**src/rtl/mem_access_unit.sv**
```systemverilog
`default_nettype none
// ============================================================================
//  Module   : mem_access_unit
//  Purpose  : Initiator side of the data-memory port. Takes one load/store
//             request at a time from the MEM stage (valid/ready), drives the
//             memory port, waits a fixed read latency and returns sign/zero
//             extended load data or store completion on a valid/ready
//             response channel. Misaligned addresses and illegal funct3
//             codes are answered with an error response and never reach
//             the memory.
//  Ports    : clk_i, rst_n_i          clock, async active-low reset
//             req_*                   request channel (valid/ready)
//             rsp_*                   response channel (valid/ready)
//             mem_*                   data-memory port (this unit initiates)
//  Revision : 1.0  initial release
// ============================================================================
module mem_access_unit #(
    parameter int ADDR_WIDTH  = 32,
    parameter int DATA_WIDTH  = 32,
    parameter int MEM_LATENCY = 1
) (
    input  logic                  clk_i,
    input  logic                  rst_n_i,
    // request channel
    input  logic                  req_valid_i,
    output logic                  req_ready_o,
    input  logic                  req_we_i,
    input  logic [2:0]            req_funct3_i,
    input  logic [ADDR_WIDTH-1:0] req_addr_i,
    input  logic [DATA_WIDTH-1:0] req_wdata_i,
    // response channel
    output logic                  rsp_valid_o,
    input  logic                  rsp_ready_i,
    output logic [DATA_WIDTH-1:0] rsp_rdata_o,
    output logic                  rsp_err_o,
    // memory port
    output logic                  mem_re_o,
    output logic                  mem_we_o,
    output logic [ADDR_WIDTH-1:0] mem_r_addr_o,
    output logic [ADDR_WIDTH-1:0] mem_w_addr_o,
    output logic [DATA_WIDTH-1:0] mem_w_data_o,
    output logic [2:0]            mem_mode_o,
    input  logic [DATA_WIDTH-1:0] mem_data_i
);

    typedef enum logic [1:0] {
        S_IDLE = 2'd0,
        S_RD   = 2'd1,
        S_WR   = 2'd2,
        S_RESP = 2'd3
    } state_t;

    // Counter value on the last RD cycle is 0; it starts at latency-1.
    localparam logic [3:0] c_LAT_LAST = 4'(MEM_LATENCY - 1);

    state_t                r_state;
    logic                  r_active;      // low while in reset, so ready reads 0
    logic [3:0]            r_lat_cnt;
    logic [2:0]            r_funct3;
    logic                  r_rsp_valid;
    logic [DATA_WIDTH-1:0] r_rsp_rdata;
    logic                  r_rsp_err;
    logic                  r_mem_re;
    logic                  r_mem_we;
    logic [ADDR_WIDTH-1:0] r_mem_r_addr;
    logic [ADDR_WIDTH-1:0] r_mem_w_addr;
    logic [DATA_WIDTH-1:0] r_mem_w_data;
    logic [2:0]            r_mem_mode;

    logic                  w_accept;
    logic                  w_f3_legal;
    logic                  w_misaligned;
    logic                  w_req_err;
    logic [DATA_WIDTH-1:0] w_load_ext;

    assign req_ready_o  = r_active && (r_state == S_IDLE);
    assign w_accept     = req_valid_i && req_ready_o;

    // Legality of the incoming request, evaluated on the accept edge.
    always_comb begin
        w_f3_legal = 1'b0;
        if (req_we_i) begin
            w_f3_legal = (req_funct3_i == 3'b000) || (req_funct3_i == 3'b001) ||
                         (req_funct3_i == 3'b010);
        end else begin
            w_f3_legal = (req_funct3_i == 3'b000) || (req_funct3_i == 3'b001) ||
                         (req_funct3_i == 3'b010) || (req_funct3_i == 3'b100) ||
                         (req_funct3_i == 3'b101);
        end
    end

    // funct3[1:0] encodes the access size for every legal code.
    assign w_misaligned = ((req_funct3_i[1:0] == 2'b01) && req_addr_i[0]) ||
                          ((req_funct3_i[1:0] == 2'b10) && (req_addr_i[1:0] != 2'b00));
    assign w_req_err    = !w_f3_legal || w_misaligned;

    // Extension of the returned data; the addressed byte sits in bits [7:0].
    always_comb begin
        w_load_ext = mem_data_i;
        case (r_funct3)
            3'b000:  w_load_ext = {{(DATA_WIDTH-8){mem_data_i[7]}},   mem_data_i[7:0]};
            3'b100:  w_load_ext = {{(DATA_WIDTH-8){1'b0}},            mem_data_i[7:0]};
            3'b001:  w_load_ext = {{(DATA_WIDTH-16){mem_data_i[15]}}, mem_data_i[15:0]};
            3'b101:  w_load_ext = {{(DATA_WIDTH-16){1'b0}},           mem_data_i[15:0]};
            default: w_load_ext = mem_data_i;
        endcase
    end

    always_ff @(posedge clk_i or negedge rst_n_i) begin
        if (!rst_n_i) begin
            r_state      <= S_IDLE;
            r_active     <= 1'b0;
            r_lat_cnt    <= 4'd0;
            r_funct3     <= 3'd0;
            r_rsp_valid  <= 1'b0;
            r_rsp_rdata  <= '0;
            r_rsp_err    <= 1'b0;
            r_mem_re     <= 1'b0;
            r_mem_we     <= 1'b0;
            r_mem_r_addr <= '0;
            r_mem_w_addr <= '0;
            r_mem_w_data <= '0;
            r_mem_mode   <= 3'd0;
        end else begin
            r_active <= 1'b1;
            case (r_state)
                S_IDLE: begin
                    if (w_accept) begin
                        r_funct3 <= req_funct3_i;
                        if (w_req_err) begin
                            // Rejected requests never touch the memory port.
                            r_state     <= S_RESP;
                            r_rsp_valid <= 1'b1;
                            r_rsp_err   <= 1'b1;
                            r_rsp_rdata <= '0;
                        end else if (req_we_i) begin
                            r_state      <= S_WR;
                            r_mem_we     <= 1'b1;
                            r_mem_w_addr <= req_addr_i;
                            r_mem_w_data <= req_wdata_i;
                            r_mem_mode   <= req_funct3_i;
                        end else begin
                            r_state      <= S_RD;
                            r_mem_re     <= 1'b1;
                            r_mem_r_addr <= req_addr_i;
                            r_mem_mode   <= req_funct3_i;
                            r_lat_cnt    <= c_LAT_LAST;
                        end
                    end
                end
                S_RD: begin
                    if (r_lat_cnt == 4'd0) begin
                        r_state     <= S_RESP;
                        r_mem_re    <= 1'b0;
                        r_mem_mode  <= 3'd0;
                        r_rsp_valid <= 1'b1;
                        r_rsp_err   <= 1'b0;
                        r_rsp_rdata <= w_load_ext;
                    end else begin
                        r_lat_cnt <= r_lat_cnt - 4'd1;
                    end
                end
                S_WR: begin
                    // The memory commits the write during the single WR cycle.
                    r_state     <= S_RESP;
                    r_mem_we    <= 1'b0;
                    r_mem_mode  <= 3'd0;
                    r_rsp_valid <= 1'b1;
                    r_rsp_err   <= 1'b0;
                    r_rsp_rdata <= '0;
                end
                S_RESP: begin
                    if (rsp_ready_i) begin
                        r_state     <= S_IDLE;
                        r_rsp_valid <= 1'b0;
                        r_rsp_err   <= 1'b0;
                        r_rsp_rdata <= '0;
                    end
                end
                default: begin
                    r_state <= S_IDLE;
                end
            endcase
        end
    end

    assign rsp_valid_o  = r_rsp_valid;
    assign rsp_rdata_o  = r_rsp_rdata;
    assign rsp_err_o    = r_rsp_err;
    assign mem_re_o     = r_mem_re;
    assign mem_we_o     = r_mem_we;
    assign mem_r_addr_o = r_mem_r_addr;
    assign mem_w_addr_o = r_mem_w_addr;
    assign mem_w_data_o = r_mem_w_data;
    assign mem_mode_o   = r_mem_mode;

endmodule
`default_nettype wire

```
**config.mk**
```make
export PLATFORM = asap7
export DESIGN_NAME = mem_access_unit
export DESIGN_NICKNAME = d
export VERILOG_FILES = /design/src/rtl/mem_access_unit.sv
export SDC_FILE = /design/constraint.sdc
export NUM_CORES = 1
export LEC_CHECK = 0
export ABC_AREA = 1
export CORE_UTILIZATION = 65
export CORNER = BC
export CTS_CLUSTER_DIAMETER = 8
export DETAILED_ROUTE_END_ITERATION = 7
export DONT_BUFFER_PORTS = 1
export HOLD_SLACK_MARGIN = 2.0
export PLACE_DENSITY = 0.84
export SLEW_MARGIN = 20
export SYNTH_ARGS = -nofsm -noshare
export SYNTH_HDL_FRONTEND = slang
export SYNTH_SLANG_ARGS = --single-unit
```
**constraint.sdc**
```tcl
# times in ps, capacitances in fF
create_clock -name clk_i -period 490 [get_ports clk_i]
set_input_delay 147 -clock clk_i [delete_from_list [all_inputs] [get_ports clk_i]]
set_output_delay 147 -clock clk_i [all_outputs]
set_load 1 [all_outputs]
```
**asap7_excerpts/config.mk**
```make
# Excerpt of asap7/config.mk
# The design's config.mk overrides what is set with ?=.
export DONT_USE_CELLS          = *x1p*_ASAP7* *xp*_ASAP7*
export DONT_USE_CELLS          += SDF* ICG*
export PLACE_DENSITY ?= 0.60
export MIN_ROUTING_LAYER       ?= M2
export MIN_CLK_ROUTING_LAYER   ?= M4
export MAX_ROUTING_LAYER       ?= M7
```
**asap7_excerpts/tech.lef**
```lef
# Excerpt of asap7/lef/asap7_tech_1x_201209.lef
LAYER M1
  TYPE ROUTING ;
  DIRECTION VERTICAL ;
  PITCH 0.036 ;
  WIDTH 0.018 ;
END M1
LAYER M2
  TYPE ROUTING ;
  DIRECTION HORIZONTAL ;
  WIDTH 0.018 ;
  PITCH 0.045 0.036 ;
END M2
LAYER M3
  TYPE ROUTING ;
  DIRECTION VERTICAL ;
  PITCH 0.036 ;
  WIDTH 0.018 ;
END M3
LAYER M4
  TYPE ROUTING ;
  DIRECTION HORIZONTAL ;
  PITCH 0.048 ;
  WIDTH 0.024 ;
END M4
LAYER M5
  TYPE ROUTING ;
  DIRECTION VERTICAL ;
  PITCH 0.048 ;
  WIDTH 0.024 ;
END M5
LAYER M6
  TYPE ROUTING ;
  DIRECTION HORIZONTAL ;
  PITCH 0.064 ;
  WIDTH 0.032 ;
END M6
LAYER M7
  TYPE ROUTING ;
  DIRECTION VERTICAL ;
  PITCH 0.064 ;
  WIDTH 0.032 ;
  TYPE ROUTING ;
  DIRECTION VERTICAL ;
END M7
# Excerpt of asap7/lef/asap7sc7p5t_28_R_1x_220121a.lef
SITE asap7sc7p5t
  CLASS CORE ;
  SIZE 0.054 BY 0.270 ;
END asap7sc7p5t
```
**asap7_excerpts/setRC.tcl**
```tcl
# Excerpt of asap7/setRC.tcl
# kohm/um and fF/um, for estimates until the routed wires are extracted.
set_layer_rc -layer M2 -resistance 4.62311E-02 -capacitance 1.84542E-01
set_layer_rc -layer M3 -resistance 3.63251E-02 -capacitance 1.53955E-01
set_layer_rc -layer M4 -resistance 2.03083E-02 -capacitance 1.89434E-01
set_layer_rc -layer M5 -resistance 1.93005E-02 -capacitance 1.71593E-01
set_layer_rc -layer M6 -resistance 1.18619E-02 -capacitance 1.76146E-01
set_layer_rc -layer M7 -resistance 1.25311E-02 -capacitance 1.47030E-01
set_wire_rc -signal -resistance 3.23151E-02 -capacitance 1.73323E-01
set_wire_rc -clock -resistance 5.13971E-02 -capacitance 1.44549E-01
```
**asap7_excerpts/cells.lib**
```liberty
/* Excerpt of the cell library that the flow read, with its values unchanged. Cells: for some kinds
   of gate, the type with the most total area after synthesis (run 1). It also covers part of the
   worst setup path after layout (run 1). Some of that path's arcs have their delay table, with only
   the index points near the path's slews and loads. All files have the units and conditions of the
   first. Everything else is left out. */
/* asap7/lib/NLDM/asap7sc7p5t_AO_RVT_FF_nldm_211120.lib.gz */
library (asap7sc7p5t_AO_RVT_FF_nldm_211120) {
  delay_model : table_lookup;
  capacitive_load_unit (1,ff);
  leakage_power_unit : "1pW";
  time_unit : "1ps";
  voltage_unit : "1V";
  nom_temperature : 0;
  nom_voltage : 0.77;
  operating_conditions (PVT_0P77V_0C) {
    process : 1;
    temperature : 0;
    voltage : 0.77;
  }
  cell (AOI21x1_ASAP7_75t_R) {
    area : 0.11664;
    leakage_power () {
      value : 80.7926;
    }
    pin (Y) {
      direction : output;
      function : "(!A1 * !B) + (!A2 * !B)";
      max_capacitance : 23.04;
    }
    pin (A1) {
      direction : input;
      capacitance : 1.23979;
    }
    pin (A2) {
      direction : input;
      capacitance : 1.08977;
    }
    pin (B) {
      direction : input;
      capacitance : 1.24162;
    }
  }
}
/* asap7/lib/NLDM/asap7sc7p5t_INVBUF_RVT_FF_nldm_220122.lib.gz */
library (asap7sc7p5t_INVBUF_RVT_FF_nldm_211120) {
  cell (INVx1_ASAP7_75t_R) {
    area : 0.04374;
    leakage_power () {
      value : 32.6162;
    }
    pin (Y) {
      direction : output;
      function : "!A";
      max_capacitance : 46.08;
    }
    pin (A) {
      direction : input;
      capacitance : 0.683716;
    }
  }
}
/* asap7/lib/NLDM/asap7sc7p5t_OA_RVT_FF_nldm_211120.lib.gz */
library (asap7sc7p5t_OA_RVT_FF_nldm_211120) {
  cell (OAI21x1_ASAP7_75t_R) {
    area : 0.11664;
    leakage_power () {
      value : 91.5746;
    }
    pin (Y) {
      direction : output;
      function : "(!A1 * !A2) + (!B)";
      max_capacitance : 46.08;
    }
    pin (A1) {
      direction : input;
      capacitance : 1.23921;
    }
    pin (A2) {
      direction : input;
      capacitance : 1.07892;
    }
    pin (B) {
      direction : input;
      capacitance : 1.37889;
    }
  }
}
/* asap7/lib/NLDM/asap7sc7p5t_SIMPLE_RVT_FF_nldm_211120.lib.gz */
library (asap7sc7p5t_SIMPLE_RVT_FF_nldm_250407) {
  lu_table_template (delay_template_7x7) {
    variable_1 : input_net_transition;
    variable_2 : total_output_net_capacitance;
  }
  cell (NAND2x1_ASAP7_75t_R) {
    area : 0.08748;
    cell_leakage_power : 73.0228;
    leakage_power () {
      value : 73.0228;
    }
    pin (Y) {
      direction : output;
      function : "(!A) + (!B)";
      max_capacitance : 46.08;
    }
    pin (A) {
      direction : input;
      capacitance : 1.07898;
    }
    pin (B) {
      direction : input;
      capacitance : 1.08055;
    }
  }
  cell (NAND2x2_ASAP7_75t_R) {
    area : 0.1458;
    pin (Y) {
      direction : output;
      function : "(!A) + (!B)";
      max_capacitance : 92.16;
      timing () {
        related_pin : "A";
        timing_sense : negative_unate;
        timing_type : combinational;
        cell_rise (delay_template_7x7) {
          index_1 ("40, 80, 160, 320");
          index_2 ("5.76, 11.52, 23.04");
          values ( \
            "24.8643, 33.517, 48.88", \
            "33.5988, 44.9362, 62.9085", \
            "46.3945, 61.2255, 84.9883", \
            "65.5195, 85.1937, 116.415" \
          );
        }
      }
    }
    pin (A) {
      direction : input;
      capacitance : 2.09909;
    }
    pin (B) {
      direction : input;
      capacitance : 2.22176;
    }
  }
  cell (NOR2x2_ASAP7_75t_R) {
    area : 0.1458;
    pin (Y) {
      direction : output;
      function : "(!A * !B)";
      max_capacitance : 92.16;
      timing () {
        related_pin : "B";
        timing_sense : negative_unate;
        timing_type : combinational;
        cell_fall (delay_template_7x7) {
          index_1 ("40, 80");
          index_2 ("5.76, 11.52");
          values ( \
            "20.1329, 28.7236", \
            "26.023, 37.358" \
          );
        }
      }
    }
    pin (A) {
      direction : input;
      capacitance : 2.10831;
    }
    pin (B) {
      direction : input;
      capacitance : 2.22658;
    }
  }
}
/* asap7/lib/NLDM/asap7sc7p5t_SEQ_RVT_FF_nldm_220123.lib */
library (asap7sc7p5t_SEQ_RVT_FF_nldm_220123) {
  lu_table_template (delay_template_7x7) {
    variable_1 : input_net_transition;
    variable_2 : total_output_net_capacitance;
  }
  cell (DFFASRHQNx1_ASAP7_75t_R) {
    area : 0.37908;
    leakage_power () {
      value : 190.671;
    }
    pin (QN) {
      direction : output;
      function : "IQN";
      max_capacitance : 46.08;
      timing () {
        related_pin : "CLK";
        timing_sense : non_unate;
        timing_type : rising_edge;
        cell_fall (delay_template_7x7) {
          index_1 ("10, 20");
          index_2 ("5.76, 11.52, 23.04, 46.08");
          values ( \
            "57.9249, 73.4601, 101.169, 154.744", \
            "60.73, 76.2625, 103.966, 157.508" \
          );
        }
      }
    }
    pin (CLK) {
      direction : input;
      capacitance : 0.503152;
    }
    pin (D) {
      direction : input;
      capacitance : 0.623429;
    }
    pin (RESETN) {
      direction : input;
      capacitance : 0.802909;
    }
    pin (SETN) {
      direction : input;
      capacitance : 1.16446;
    }
    ff (IQN,IQNN) {
      clear : "!SETN";
      clocked_on : "CLK";
      next_state : "!D";
      preset : "!RESETN";
    }
  }
}
```
After elaboration in Yosys (flattened, before gate mapping)
Cells that the tools add are included.

operators by class
  bitwise gates (word level) = 2
  multiplexer cells = 37
  equal/unequal tests = 20
  div/mod/pow operators = 0
  order comparisons = 0
  multiply operators = 0
  add/sub/neg operators = 1
  shifts and indexed selects = 0
  reduce and logical (&&, ||, !) cells = 28

operators with widths
  operator             count
  $pmux 32 s4          2
  $mux 32              4
  $reduce_and 4->1     5
  $mux 4               4
  $ne 2x2->1 const B   8
  $eq 3x3->1 const B   4
  $mux 1               12
  $mux 2               5
  $reduce_and 5->1     2
  $mux 3               3
  $pmux 3 s3           1
  $pmux 1 s4           2
  $pmux 2 s4           1
  $pmux 4 s2           1
  $eq 2x2->1 const B   3
  $eq 3x1->1 const B   2
  $logic_not 3->1      2
  $logic_or 1x1->1     6
  $reduce_bool 2->1    3
  $eq 2x1->1 const B   2
  $logic_and 1x1->1    4
  $logic_not 4->1      1
  $pmux 1 s2           2
  $sub 4x1->4 const B  1
  other kinds (7)      8

storage, ports and cells
  bits in latches = 0
  input bits = 104
  register bits = 145
  memory bits (writable) = 0
  bits in read-only memories = 0
  memories kept = 0

Logic depth before layout (Yosys ltp)
Gate-level depths: netlist (run 1).

  word-level depth = 11
  depth in mapped cells = 9
  mapped depth without buffers = 8

Worst setup path before layout (run 1)
Ideal clock, no wire load.

  path type = input -> register
  start = in req_addr_i[0]
  end = reg r_rsp_rdata[28], in the netlist rsp_rdata_o[28]
  cell stages on the path = 8
  slack = 179.7 ps
  arrival = 295.4 ps
  setup time = 15.0 ps
  data required time = 475.0 ps
  cell sequence = BUFx3 NOR3x1 OAI21x1 NOR2x2 INVx4 BUFx3 AOI21x1 NOR2x2

on the way
  cells in the longest elaborated chain, start to end = 6

RTL lines
  element                              line  text
  start, declared                      29    input logic [ADDR_WIDTH-1:0] req_addr_i,
  $reduce_bool 2->1                    94    ((req_funct3_i[1:0] == 2'b10) && (req_addr_i[1:0] != 2'b00));
  $logic_and 1x1->1                    94
  $logic_or 1x1->1 *                   93    assign w_misaligned = ((req_funct3_i[1:0] == 2'b01) && req_addr_i[0]) ||
  $logic_or 1x1->1 *                   95    assign w_req_err = !w_f3_legal || w_misaligned;
  $ne 2x2->1 (no source line) *        n/a
  $reduce_and 4->1 (no source line) *  n/a
  end signal, assigned                 158   r_rsp_rdata <= w_load_ext;
  end, declared                        61    logic [DATA_WIDTH-1:0] r_rsp_rdata;

Mark *: on every way between the ends. The rest lies on a longest branch, timed or not.
A chain may end at the register's enable or synchronous reset.

Final worst setup path (run 1)
  start = reg r_state[1]
  end = out req_ready_o

on the way
  cells in the longest elaborated chain, start to end = 2

RTL lines
  element                 line  text
  start, declared         56    state_t r_state;
  start signal, assigned  111   r_state <= S_IDLE;
  start signal, assigned  132   r_state <= S_RESP;
  start signal, assigned  137   r_state <= S_WR;
  $logic_not 2->1         76    assign req_ready_o = r_active && (r_state == S_IDLE);
  $logic_and 1x1->1       76
  end, declared           26    output logic req_ready_o,

Every way passes these cells.

Cells and area after synthesis (run 1), for the excerpt's cell types
instances and area
  cell              count  area (µm²)
  DFFASRHQNx1       145    54.967
  OAI21x1           85     9.914
  INVx1             219    9.579
  NAND2x1           90     7.873
  AOI21x1           59     6.882
  NOR2x2            31     4.520
  NAND2x2           14     2.041
  other types (21)  206    22.978
  all cells         849    118.754

Slew, load and delay along the final worst setup path (run 1)
With extracted wires. A load is pins plus wire; the timer also models wire resistance, so a delay can differ from the table's value at that load.

launch
  path type = register -> output
  clock arrival at the launching flip-flop = 59.9 ps

arc by arc
  cell         timing arc  edges         wire delay to the input (ps)  input transition (ps)  fanout  load capacitance (fF)  arc delay (ps)
  DFFASRHQNx1  CLK to QN   rise to fall  0.0                           10.9                   14      15.66                  82.8
  NAND2x2      A to Y      fall to rise  1.0                           91.4                   7       10.47                  44.2
  NOR2x2       B to Y      rise to fall  2.0                           57.2                   3       6.14                   23.1

at the end point
  arrival = 213.8 ps
  data required time = 343.0 ps
  slack = 129.2 ps

==> summary.md, run 1 <==
The number of hold buffers added after cts was 0. Dividing the detail-routed wire length by the instance count gives 1.957 um. The logs give 49 for the number of rows created at floorplan and 4 for the length of the first detailed-routing pass in iterations.

TritonCTS built the clock tree. Leaving out fill and tap cells, the most frequent cells in the layout are INVx1_ASAP7_75t_R (219), TIEHIx1_ASAP7_75t_R (146), DFFASRHQNx1_ASAP7_75t_R (145). For this run, the share of the core covered by cells in the final layout is 72.32%. The synthesized area per cell is 0.1399 um^2. The synthesized design contains 145 register bits.

On the final layout, the worst hold slack is 40.53 ps. Setup violations remaining at the end of the flow were counted as 0. The run gives 0 as the remaining global-route overflow. Clock latency on the worst-skew pair, taken at its later pin, is 61 ps. The switching power total is 1.054 mW, and the arrival time at the worst endpoint is 214 ps.

The floorplan step defined a die boundary enclosing 240.7 um^2. Along the worst path, the maximum fanout reaches 14. Type of element launching the critical path: a flip-flop. The HPWL after detailed placement was 1608 um; the port buffer count was 0. In this run the clock root is driven by a BUFx4_ASAP7_75t_R.

The largest total area in the synthesized netlist belongs to DFFASRHQNx1_ASAP7_75t_R. The run finished with clean final reports. The final period demand of the worst path was 360.8 ps; the number of vias after detailed routing was 7105. In the final timing run, aggregate negative setup slack is 0 ps. Combinational logic burns 49.3% of the power. Internal power comes to 1.398 mW. The fraction of layout cells with a size suffix above 1 is 11.13%, and the count of max-cap constraint violations is 0.

The sequential-to-total area share from yosys stat is 46.29%. Across every metal layer, demand over resource in global routing totals 10.84%. The power density over the cells is 19060 nW/um^2.

The clock skew was 3.859 ps; the final wirelength was 2125 um. The number of buffers added by the clock tree synthesis step is 17. Measured against its own limit, the worst slew margin works out to 28.85%. The run gives 1080 as the number of nets in the final layout. The logs give 0 for the final antenna-violating net count and 145 for the number of sinks on the clock net. The maximum clock frequency was 2.771 GHz. For this design the top-level I/O count stands at 240. The routed via count divided by cell count is 6.542. The worst setup path is captured at a primary output. The congestion estimate from routability-driven global placement came to 0.5649. The critical path is of the flip-flop to primary output type.

The largest voltage drop on the vdd net is 5939 uV, and the clock network power share is 17.1%. By area the synthesized netlist is led by DFFASRHQNx1_ASAP7_75t_R (46%), OAI21x1_ASAP7_75t_R (8.3%), INVx1_ASAP7_75t_R (8.1%). Once the clock tree was built, the resizer swapped 0 gates to a different size. For the total standard cell area after synthesis, the log shows 118.8 um^2.

For the pin with the worst max-slew slack, the measured transition is 227.7 ps. The count of pins over their slew limit was 0. Counting along the longest clock path gives a buffer depth of 2.

The total power consumption of the routed design is 2.452 mW, and the die boundary height is 15.52 um. The first global-routing pass estimated 3367 um of wire. The repair_antennas step left the layout with diodes totalling 0. At the worst endpoint, the required time is 343 ps. The number of global-route vias before repair came out at 6615.

The share of power burned in registers came out at 33.6%. Setup repair after global routing left no endpoint under its margin. In this run, the number of DRC markers left after iteration 0 of detailed routing was 243. Class of the tightest hold or removal check: flip-flop to flip-flop.

Most common cell after layout, fill and taps aside: INVx1_ASAP7_75t_R. The clock slew at the register clock pins of the worst setup and hold paths is 11 ps, and the leakage power summed over all cells is 57.16 nW. Dividing the final minimum period by the clock period gives 73.64%.

After floorplanning, the core was sized to cover 177.9 um^2. The die is 15.52 um wide. The area fraction of the dominant cell type after synthesis is 46.29%.

The synthesis-to-layout area growth is 8.337%. After detailed routing, the number of remaining DRC violations is 0. Number of hold violations in the final report: 0.

The count of distinct cell types in the synthesized netlist was 28. The run gives 0 as the number of buffers added for setup after CTS. The count of warnings emitted by yosys is 1. The synthesized instance count was 849. Entering global routing, the biggest net connects 146 pins. Once the floorplan was initialized, standard cells occupied 66.76% of the core.

Fill cells in the final layout number 930. Switching part of the total power: 42.99%. H-tree depth reported by CTS: 4.
==> cells in the mapped netlist (all sizes together) <==
cell and n:
OA21 8, NOR2 84, OR2 1, NOR3 34
AND2 12, AO21 36, OAI21 85, NAND3 6
XOR2 1, BUF 41, TIEHI 1, NAND2 104
DFFASRHQN 145, AOI21 59, AND3 8, INV 223
AO31 1
==> worst paths after layout <==
check,from,end,slack (ps),cells after the start
max,r_state[1]$_DFFE_PN0P_,req_ready_o,129,2
min,rsp_valid_o$_DFFE_PN0P_,rsp_valid_o$_DFFE_PN0P_,41,1
max reg2reg,r_state[0]$_DFFE_PN0P_,rsp_rdata_o[25]$_DFFE_PN0P_,133,7
min reg2reg,rsp_valid_o$_DFFE_PN0P_,rsp_valid_o$_DFFE_PN0P_,41,1
max in group asynchronous,rst_n_i,rsp_rdata_o[31]$_DFFE_PN0P_,350,0
min in group asynchronous,rst_n_i,mem_w_addr_o[30]$_DFFE_PN0P_,68,0
==> cell type report <==
cell class                 count  area [um^2]  area share (%)
inverter                     223        9.944           7.729
clock buffer                  21        3.922           3.049
clock inverter                10        1.123          0.8726
tie                          146        6.386           4.964
tap                           98        2.858           2.221
sequential                   145        54.97           42.72
multi-input combinational    439        48.93           38.03
timing repair buffer           4       0.5249          0.4080
==> power by group through the flow <==
stage	logic [mW]	clock network [mW]	registers (mW)
2_1_floorplan	1.17	0	0.808
3_3_place_gp	1.19	0	0.831
3_5_place_dp	1.21	0	0.833
4_1_cts	1.21	0.422	0.825
5_1_grt	1.27	0.434	0.834
6_report	1.21	0.418	0.825
==> state kept, by name, summed over array words and instances, names as in the netlist, 2 cells and up <==
register,count
mem_r_addr_o,32
mem_w_addr_o,32
mem_w_data_o,32
rsp_rdata_o,32
r_lat_cnt,4
mem_mode_o,3
r_funct3,3
r_state,2
==> worst max-delay path, stage by stage, from the launching register on <==
cell and delay (ps):
DFFASRHQNx1_ASAP7_75t_R 83, NAND2x2_ASAP7_75t_R 44, NOR2x2_ASAP7_75t_R 23
==> per-stage QoR <==
stage	instances	cell area (um^2)	worst slack, ps
floorplan	994	125.1	179.7
global placement	1055	123.6	114.1
detailed placement	1055	123.6	113.0
CTS	1086	128.7	129.3
global route	1086	128.7	119.8
finish	1086	128.7	129.2
==> kinds of logic (layout without fill, tap and decap cells) <==
kind of cell,count (synthesis),in the layout,share of synthesized area [%]
AOI/OAI and AO/OA,189,189,17.68
xor gates and xnor gates,1,1,0.1351
buffers and inverters,264,258,12.47
DFF,145,145,46.29
other,1,146,0.03683
and+or+nand+nor,249,249,23.39
==> per-layer routing <==
layer	GRT usage (%)	part of all wire, %	routed length (um)
M7	0	0	0
M6	0	0	0
M5	4.791	7.4	158
M4	6.023	16	338
M3	20.14	45	962
M2	23.00	31	665
Note: power is estimated with default switching activity, not from simulation.
==> run 2, diff against run 1 <==
Settings changed: CORE_UTILIZATION 65 to 58, PLACE_DENSITY 0.84 to 0.79.
Clock period 490 ps to 310 ps, I/O delays scaled along.
==> run 2 against run 1 <==
  * The run now ends with slew limit unresolved
  * Clock power is 69% higher
  * Global-route usage is 0.82 points lower
  * Sequential power is 56% higher
  * Combinational power is 57% higher
  * Total power is 59% higher
  * Worst setup slack worse by 110 ps
  * Hold slack worse by 28 ps
  * Largest power group unchanged
==> summary.md, run 2 (synthesis gave the netlist of run 1 again) <==
The cell family contributing the most delay on the critical path is flip-flops. The tools report the remaining global-route overflow as 0 (unchanged). TritonCTS built the clock tree. Final antenna-violating net count: 0 (unchanged).

The x dimension of the die came out at 16.31 um (+5.1%). For the initial core utilization, the log shows 59.33% (-7.4 points). The tools report the die area as 266.0 um^2 (+10%).

The worst register-to-register path ends at rsp_rdata_o[31]$_DFFE_PN0P_. The final period demand of the worst path was 286.7 ps; the synthesis-to-layout area growth was 11.52%. The critical path is of the flip-flop to primary output type. The worst-path maximum fanout was 7 (-7). In the layout the commonest cells are INVx1_ASAP7_75t_R (219), TIEHIx1_ASAP7_75t_R (146), DFFASRHQNx1_ASAP7_75t_R (145). Insertion delay of the later-clocked pin in the worst-skew pair: 62 ps (about the same).

The leakage power summed over all cells came out at 59.03 nW (+3.3%). The tools report the global placer's final weighted congestion as 0.5625 (-0.42%). For the normalized max-slew margin, the log shows -58.70% (-88 points). The clock network power share is 18.1% (+1.0 points). The logs give 4.016 ps (+0.1574 ps) for the clock skew and 699 um (+5.1%) for the routed length on M2. The logs give 194 ps (-20 ps) for the arrival time at the worst endpoint and 3409 um (+1.2%) for the first-pass GRT wire length.

In this run the worst setup path begins at r_state[0]$_DFFE_PN0P_. The length in cells of the worst reg-to-reg path is 7 (unchanged). The logs give 0 (unchanged) for the number of buffers added for setup after CTS and 8540 uV (+44%) for the largest voltage drop on the vdd net. The actual slew at the worst max-slew pin is 507.8 ps (+280.2 ps). Setup repair after global routing left no endpoint under its margin. The switching part of the total power came out at 44.46% (+1.5 points). The checks that failed: slew limit. The share of power burned in registers was 33.2% (-0.4 points); the fraction of layout cells with a size suffix above 1 was 12.38% (+1.2 points). The kind of end point of the critical path was a primary output. The tools report the type of element launching the critical path as a flip-flop.

The clock slew at the register clock pins of the worst setup and hold paths is 13 ps (+2 ps). For the final wirelength, the log shows 2178 um (+2.5%). The logs give 48.7% (-0.6 points) for the combinational power share and 1074 (+1.8%) for the post-placement cell count. The M3 layer wire length in the routed design is 982 um (+2.1%). The power density over the cells works out to 29430 nW/um^2 (+54%). The H-tree depth reported by CTS was 4 (unchanged). The logs give 2 (unchanged) for the maximum number of buffers from clock root to sink and 1641 um (+2.0%) for the HPWL after detailed placement. The final routed wire length divided by cell count is 1.969 um (+0.64%).

The worst stage delay on the critical path is 71 ps (-12 ps), and the largest net degree at the start of global routing is 146 (unchanged). The tools report the DRC violations left as 0 (unchanged). The run gives 2.164 mW (+55%) as the cell-internal power.

The run gives 17 (unchanged) as the number of buffers added by the clock tree synthesis step. The worst path uses 92.49% of the clock period. The M4 wirelength from detailed routing came out at 360 um (+6.5%). The number of inserted diodes is 0 (unchanged). The number of sinks on the clock net is 145 (unchanged), and the count of max-cap constraint violations is 0 (unchanged). The total negative slack is 0 ps (unchanged).

The logs give 0 (unchanged) for the number of hold buffers added after cts and 6766 (+2.3%) for the number of global-route vias before repair. The run gives 52 (+6.1%) as the number of rows created at floorplan. The tools report the number of hold violations in the final report as 0 (unchanged).

The total stage count of the critical path was 2 (unchanged). The tree is rooted in a BUFx4_ASAP7_75t_R. The switching power total was 1.733 mW (+64%); the minimum setup slack among reg-to-reg paths was 40 ps (-93 ps).

Critical path buffer and inverter count: 0 (unchanged). The slowest stage of the critical path is the DFFASRHQNx1_ASAP7_75t_R cell. The worst hold path belongs to the class primary input to asynchronous set/reset pin.

Aggregate global-route resource usage: 10.02% (-0.82 points). The number of gates resized after CTS came out at 0 (unchanged). In this run the critical register-to-register path is launched from r_state[0]$_DFFE_PN0P_. The port buffer count was 0 (unchanged). The length of the first detailed-routing pass in iterations was 2 (-2). Die boundary height: 16.31 um (+5.1%). The required time of the critical path was 217 ps (-126 ps); the maximum clock frequency was 3.488 GHz. For the number of nets in the final layout, the log shows 1093 (+1.2%). The core area is 200.2 um^2 (+13%). The critical path ends at req_ready_o.

The run gives 103 (+103) as the count of pins over their slew limit. The core utilization of the finished layout is 66.16% (-6.2 points), and the routed via count divided by cell count is 6.475 (-1.0%). The number of non-filler instances in the completed layout was 1106 (+1.8%). The flow ran to the end, but the final reports show violations. Top-level port count: 240 (unchanged). The logs give 7161 (+0.79%) for the number of vias after detailed routing and 0 (unchanged) for the setup violation total in the final timing report.

The critical path goes through NAND2x2 > NOR2x2. The tools report the filler cell count as 1063 (+14%). The library cell used most frequently in the layout, excluding fill and tap cells, is INVx1_ASAP7_75t_R.

For the starting DRC count in detailed routing, the log shows 218 (-10%).
run 2: cell type report:
cell class	instances	area [um^2]	share of cell area, %
sequential	145	54.97	41.51
multi-input combinational	439	48.93	36.95
inverter	223	9.944	7.509
tie	146	6.386	4.822
clock inverter	15	4.024	3.039
clock buffer	17	3.368	2.543
tap	104	3.033	2.290
timing repair buffer	17	1.779	1.343
run 2: how the worst min path moves through the flow:
stage	end	slack, ps
finish	rsp_rdata_o[9]$_DFFE_PN0P_	13
global route	rsp_rdata_o[9]$_DFFE_PN0P_	9
CTS	rsp_rdata_o[9]$_DFFE_PN0P_	11
detailed placement	rsp_valid_o$_DFFE_PN0P_	40
global placement	mem_we_o$_DFFE_PN0P_	39
floorplan	mem_we_o$_DFFE_PN0P_	37
run 2: stage by stage:
| step | cell area, um^2 | setup slack (ps) | hold WS [ps] | total power [mW] |
|---|---|---|---|---|
| after CTS | 132.4 | 22.10 | 11.14 | 3.917 |
| after global routing | 132.4 | 16.55 | 9.363 | 4.035 |
| final | 132.4 | 23.28 | 12.82 | 3.897 |
| after detailed placement | 125.0 | 49.17 | 39.62 | 3.216 |
| after floorplan | 125.1 | 53.67 | 37.01 | 3.119 |
| after global placement | 125.0 | 53.55 | 39.09 | 3.190 |
run 2: power groups by stage:
stage                     Combinational, mW  Sequential, mW  Clock [mW]
after global routing                   2.00            1.30       0.735
final                                  1.90            1.29       0.705
after global placement                 1.89            1.30           0
after floorplan                        1.84            1.28           0
after detailed placement               1.91            1.31           0
after CTS                              1.91            1.29       0.712
run 2: layer usage:
| layer | share of wire [%] | track usage, % |
|---|---|---|
| M2 | 32 | 21.03 |
| M3 | 45 | 18.74 |
| M4 | 17 | 6.344 |
| M5 | 6.2 | 3.692 |
| M6 | 0 | 0 |
| M7 | 0 | 0 |
==> run 3, diff against run 2 <==
Settings changed: ABC_AREA 1 to not set, CORE_UTILIZATION 58 to 57, PLACE_DENSITY 0.79 to 0.78.
==> run 3 against run 2 <==
  * The flow now finishes without violations
  * Utilization fell by 1.5 points
  * Combinational power fell by 32%
  * Clock skew fell by 0.17 ps
  * Final cell count fell by 17%
  * Sequential share of layout area rose by 8.9 points
==> summary.md, run 3 <==
Walking the worst path, the cells encountered are NAND2x2 > NOR2x1. The remaining global-route overflow is 0 (unchanged), and the die boundary height is 15.07 um (-7.6%). The port buffer count works out to 0 (unchanged). The normalized max-slew margin was 33.85% (+93 points); the worst stage delay on the critical path was 72 ps (+2 ps). The synthesis-to-layout area growth was 12.06%. The critical path buffer and inverter count is 0 (unchanged). The slowest stage of the critical path is the DFFASRHQNx1_ASAP7_75t_R cell.

The setup violation total in the final timing report is 0 (unchanged). The final wirelength is 1993 um (-8.5%). The clock slew at the register clock pins of the worst setup and hold paths works out to 12 ps (about the same).

The number of nets in the final layout came out at 913 (-16%). The number of vias after detailed routing was 6338 (-11%). The worst-path maximum fanout came out at 11 (+4). The starting DRC count in detailed routing came out at 230 (+5.5%).

The largest voltage drop on the vdd net is 6946 uV (-19%). The arrival time at the worst endpoint is 180 ps (-14 ps), and the register bit count reported by yosys is 145 (unchanged). The run gives 32 (+14%) as the count of distinct cell types in the synthesized netlist. The x dimension of the die came out at 15.07 um (-7.6%). The synthesized instance count came out at 671 (-21%). By area the synthesized netlist is led by DFFASRHQNx1_ASAP7_75t_R (56%), AO21x1_ASAP7_75t_R (8.4%), AND2x2_ASAP7_75t_R (7.6%). Number of hold violations in the final report: 0 (unchanged).

The length of the first detailed-routing pass in iterations was 4 (+2); the final routed wire length divided by cell count was 2.173 um (+10%). The final period demand of the worst path is 272.9 ps (-13.78 ps). The tools report the number of rows created at floorplan as 48 (-7.7%). The number of gates resized after CTS is 0 (unchanged).

Core utilization of the finished layout: 64.67% (-1.5 points). The run gives 2 (unchanged) as the maximum number of buffers from clock root to sink. The synthesized-area fraction occupied by and/or/nand/nor cells is 14.78% (-8.6 points), and the number of buffers added for setup after CTS is 0 (unchanged).

Type of element launching the critical path: a flip-flop. The largest net degree at the start of global routing came out at 146 (unchanged). The xor and xnor fraction of the mapped netlist area works out to 0.1648% (+0.030 points).

The insertion delay of the later-clocked pin in the worst-skew pair was 62 ps (about the same); the maximum clock frequency was 3.664 GHz (+5.0%). The total negative slack came out at 0 ps (unchanged). The aggregate global-route resource usage was 10.74% (+0.72 points). The most repeated cell in the gate-level netlist after synthesis was DFFASRHQNx1_ASAP7_75t_R. The routed via count divided by cell count was 6.912 (+6.7%); the DRC violations left was 0 (unchanged). The M4 wirelength from detailed routing came out at 361 um (+0.28%). The total standard cell area after synthesis is 97.34 um^2 (-18%), and the core area is 168.7 um^2 (-16%).

Routed length on M2: 578 um (-17%). The tools report the count of max-cap constraint violations as 0 (unchanged). Initial core utilization: 57.71% (-1.6 points). The HPWL after detailed placement was 1483 um (-9.6%); the complex-gate fraction of the synthesized area was 18.93% (+1.3 points).

The tools report the sequential-to-total area share from yosys stat as 56.47% (+10 points). The class of the tightest hold or removal check is primary input to asynchronous set/reset pin. Setup repair after global routing left no endpoint under its margin. The critical path start-end classification was flip-flop to primary output. TritonCTS built the clock tree.

The worst setup path is captured at a primary output. The run gives 52.42 nW (-11%) as the leakage power summed over all cells. The die area was 227.0 um^2 (-15%). The global placer's final weighted congestion was 0.5812 (+3.3%).

The power density over the cells is 29790 nW/um^2 (+1.2%), and the synthesized area per cell is 0.1451 um^2 (+3.7%). The number of sinks on the clock net was 145 (unchanged). Summed over all instances, the cell type with the most area after synthesis is DFFASRHQNx1_ASAP7_75t_R.

The area fraction of the dominant cell type after synthesis is 56.47% (+10 points). The flow ran to the end, and the final reports show no timing, DRC or antenna violations. For the number of hold buffers added after cts, the log shows 0 (unchanged). The primary flip-flop cell chosen by synthesis mapping was DFFASRHQNx1_ASAP7_75t_R. The post-synthesis async set-or-reset flop share is 100.0% (unchanged), and the fraction of layout cells with a size suffix above 1 is 25.09% (+13 points).

The H-tree depth reported by CTS is 4 (unchanged). The tools report the number of global-route vias before repair as 5917 (-13%). The portion of the clock cycle consumed by the worst path in the final layout was 88.04% (-4.4 points).

On the critical path the largest part of the delay comes from flip-flops. The tools report the first-pass GRT wire length as 3096 um (-9.2%). The run gives 1 (unchanged) as the count of warnings emitted by yosys. The actual slew at the worst max-slew pin is 211.7 ps (-296.2 ps), and the top-level port count is 240 (unchanged). After synthesis, the most frequently instantiated cells are DFFASRHQNx1_ASAP7_75t_R (145), INVx1_ASAP7_75t_R (143), AO21x1_ASAP7_75t_R (93), AND2x2_ASAP7_75t_R (85), OA21x2_ASAP7_75t_R (38). Number of inserted diodes: 0 (unchanged). The cell sitting at the root of the clock tree is a BUFx4_ASAP7_75t_R.

M3 layer wire length in the routed design: 905 um (-7.8%). The filler cell count is 835 (-21%), and the adder-cell share of the synthesized area is 0% (unchanged). The run gives 0 (unchanged) as the final antenna-violating net count. After synthesis, the largest family of logic cells by area is compound AO/OA/AOI/OAI gates. For the clock skew, the log shows 3.842 ps (-0.1746 ps).

Required time of the critical path: 217 ps (about the same). The count of pins over their slew limit is 0 (-100%). Leaving out fill and tap cells, the most frequent cells in the layout are TIEHIx1_ASAP7_75t_R (146), DFFASRHQNx1_ASAP7_75t_R (145), INVx1_ASAP7_75t_R (143). Number of buffers added by the clock tree synthesis step: 17 (unchanged). The most common cell after layout, fill and taps aside is TIEHIx1_ASAP7_75t_R.
-- run 3: cell count changes after synthesis, sizes merged, moves of 12 or more --
cell / delta
AOI21: -52
NOR2: -79
INV: -80
AND3: +12
NOR3: -34
AO21: +76
OA21: +30
OAI21: -82
NAND2: -67
OA211: +17
AND2: +74
-- run 3: worst register-to-register path, stage delays in order, from the launching register on --
cell	delay, ps
DFFASRHQNx1_ASAP7_75t_R	73
NAND2x2_ASAP7_75t_R	25
OR3x1_ASAP7_75t_R	32
OR3x1_ASAP7_75t_R	25
BUFx3_ASAP7_75t_R	23
AND2x2_ASAP7_75t_R	50
AO21x2_ASAP7_75t_R	18
-- run 3: worst paths after layout --
kind | from | end | slack, ps | cells past startpoint
min reg2reg | mem_mode_o[2]$_DFFE_PN0P_ | mem_mode_o[2]$_DFFE_PN0P_ | 40 | 1
min in group clk_i | req_funct3_i[1] | mem_mode_o[1]$_DFFE_PN0P_ | 30 | 2
max | r_state[0]$_DFFE_PN0P_ | req_ready_o | 37 | 2
max reg2reg | r_state[0]$_DFFE_PN0P_ | mem_w_addr_o[7]$_DFFE_PN0P_ | 58 | 6
min | rst_n_i | mem_w_data_o[9]$_DFFE_PN0P_ | 13 | 0
max in group asynchronous | rst_n_i | mem_r_addr_o[24]$_DFFE_PN0P_ | 229 | 0
-- run 3: per-stage QoR --
stage	hold slack (ps)	power (mW)	setup WS (ps)	cells	instance area (um^2)
floorplan	37.77	2.490	58.73	816	103.7
global placement	38.92	2.571	46.43	886	104.2
detailed placement	39.65	2.602	41.25	886	104.2
CTS	13.41	3.263	37.29	917	109.1
global route	10.45	3.363	30.93	917	109.1
finish	13.31	3.249	37.06	917	109.1
-- run 3: logic make-up after synthesis --
kind of cell,Yosys count
buffers and inverters,177
XOR/XNOR,1
AND/OR/NAND/NOR,162
other,1
AO/OA/AOI/OAI,185
flip-flops,145
-- run 3: per-layer routing --
metal	up-vias	share of wire [%]	GRT usage, %
M2	3380	29	22.35
M6	0	0	0
M7	-	0	0
M1	2226	-	-
M3	599	45	20.14
M5	0	7.4	4.547
M4	133	18	6.473
-- run 3: power by group --
group / leakage, nW / switching (mW) / total (mW) / internal [mW]
registers: 16.2 / 0.170 / 1.30 / 1.13
logic: 31.8 / 0.653 / 1.29 / 0.637
clock network: 4.42 / 0.291 / 0.664 / 0.373
total: 52.4 / 1.11 / 3.25 / 2.14
-- run 3: final cells by class --
| class | count | area [um^2] | share of cell area (%) |
|---|---|---|---|
| Tap cell | 96 | 2.799 | 2.567 |
| Tie cell | 146 | 6.386 | 5.855 |
| Inverter | 143 | 6.255 | 5.735 |
| Multi-Input combinational cell | 348 | 32.98 | 30.24 |
| Timing Repair Buffer | 8 | 0.8165 | 0.7486 |
| Sequential cell | 145 | 54.97 | 50.39 |
| Clock buffer | 20 | 3.907 | 3.582 |
| Clock inverter | 11 | 0.9623 | 0.8822 |
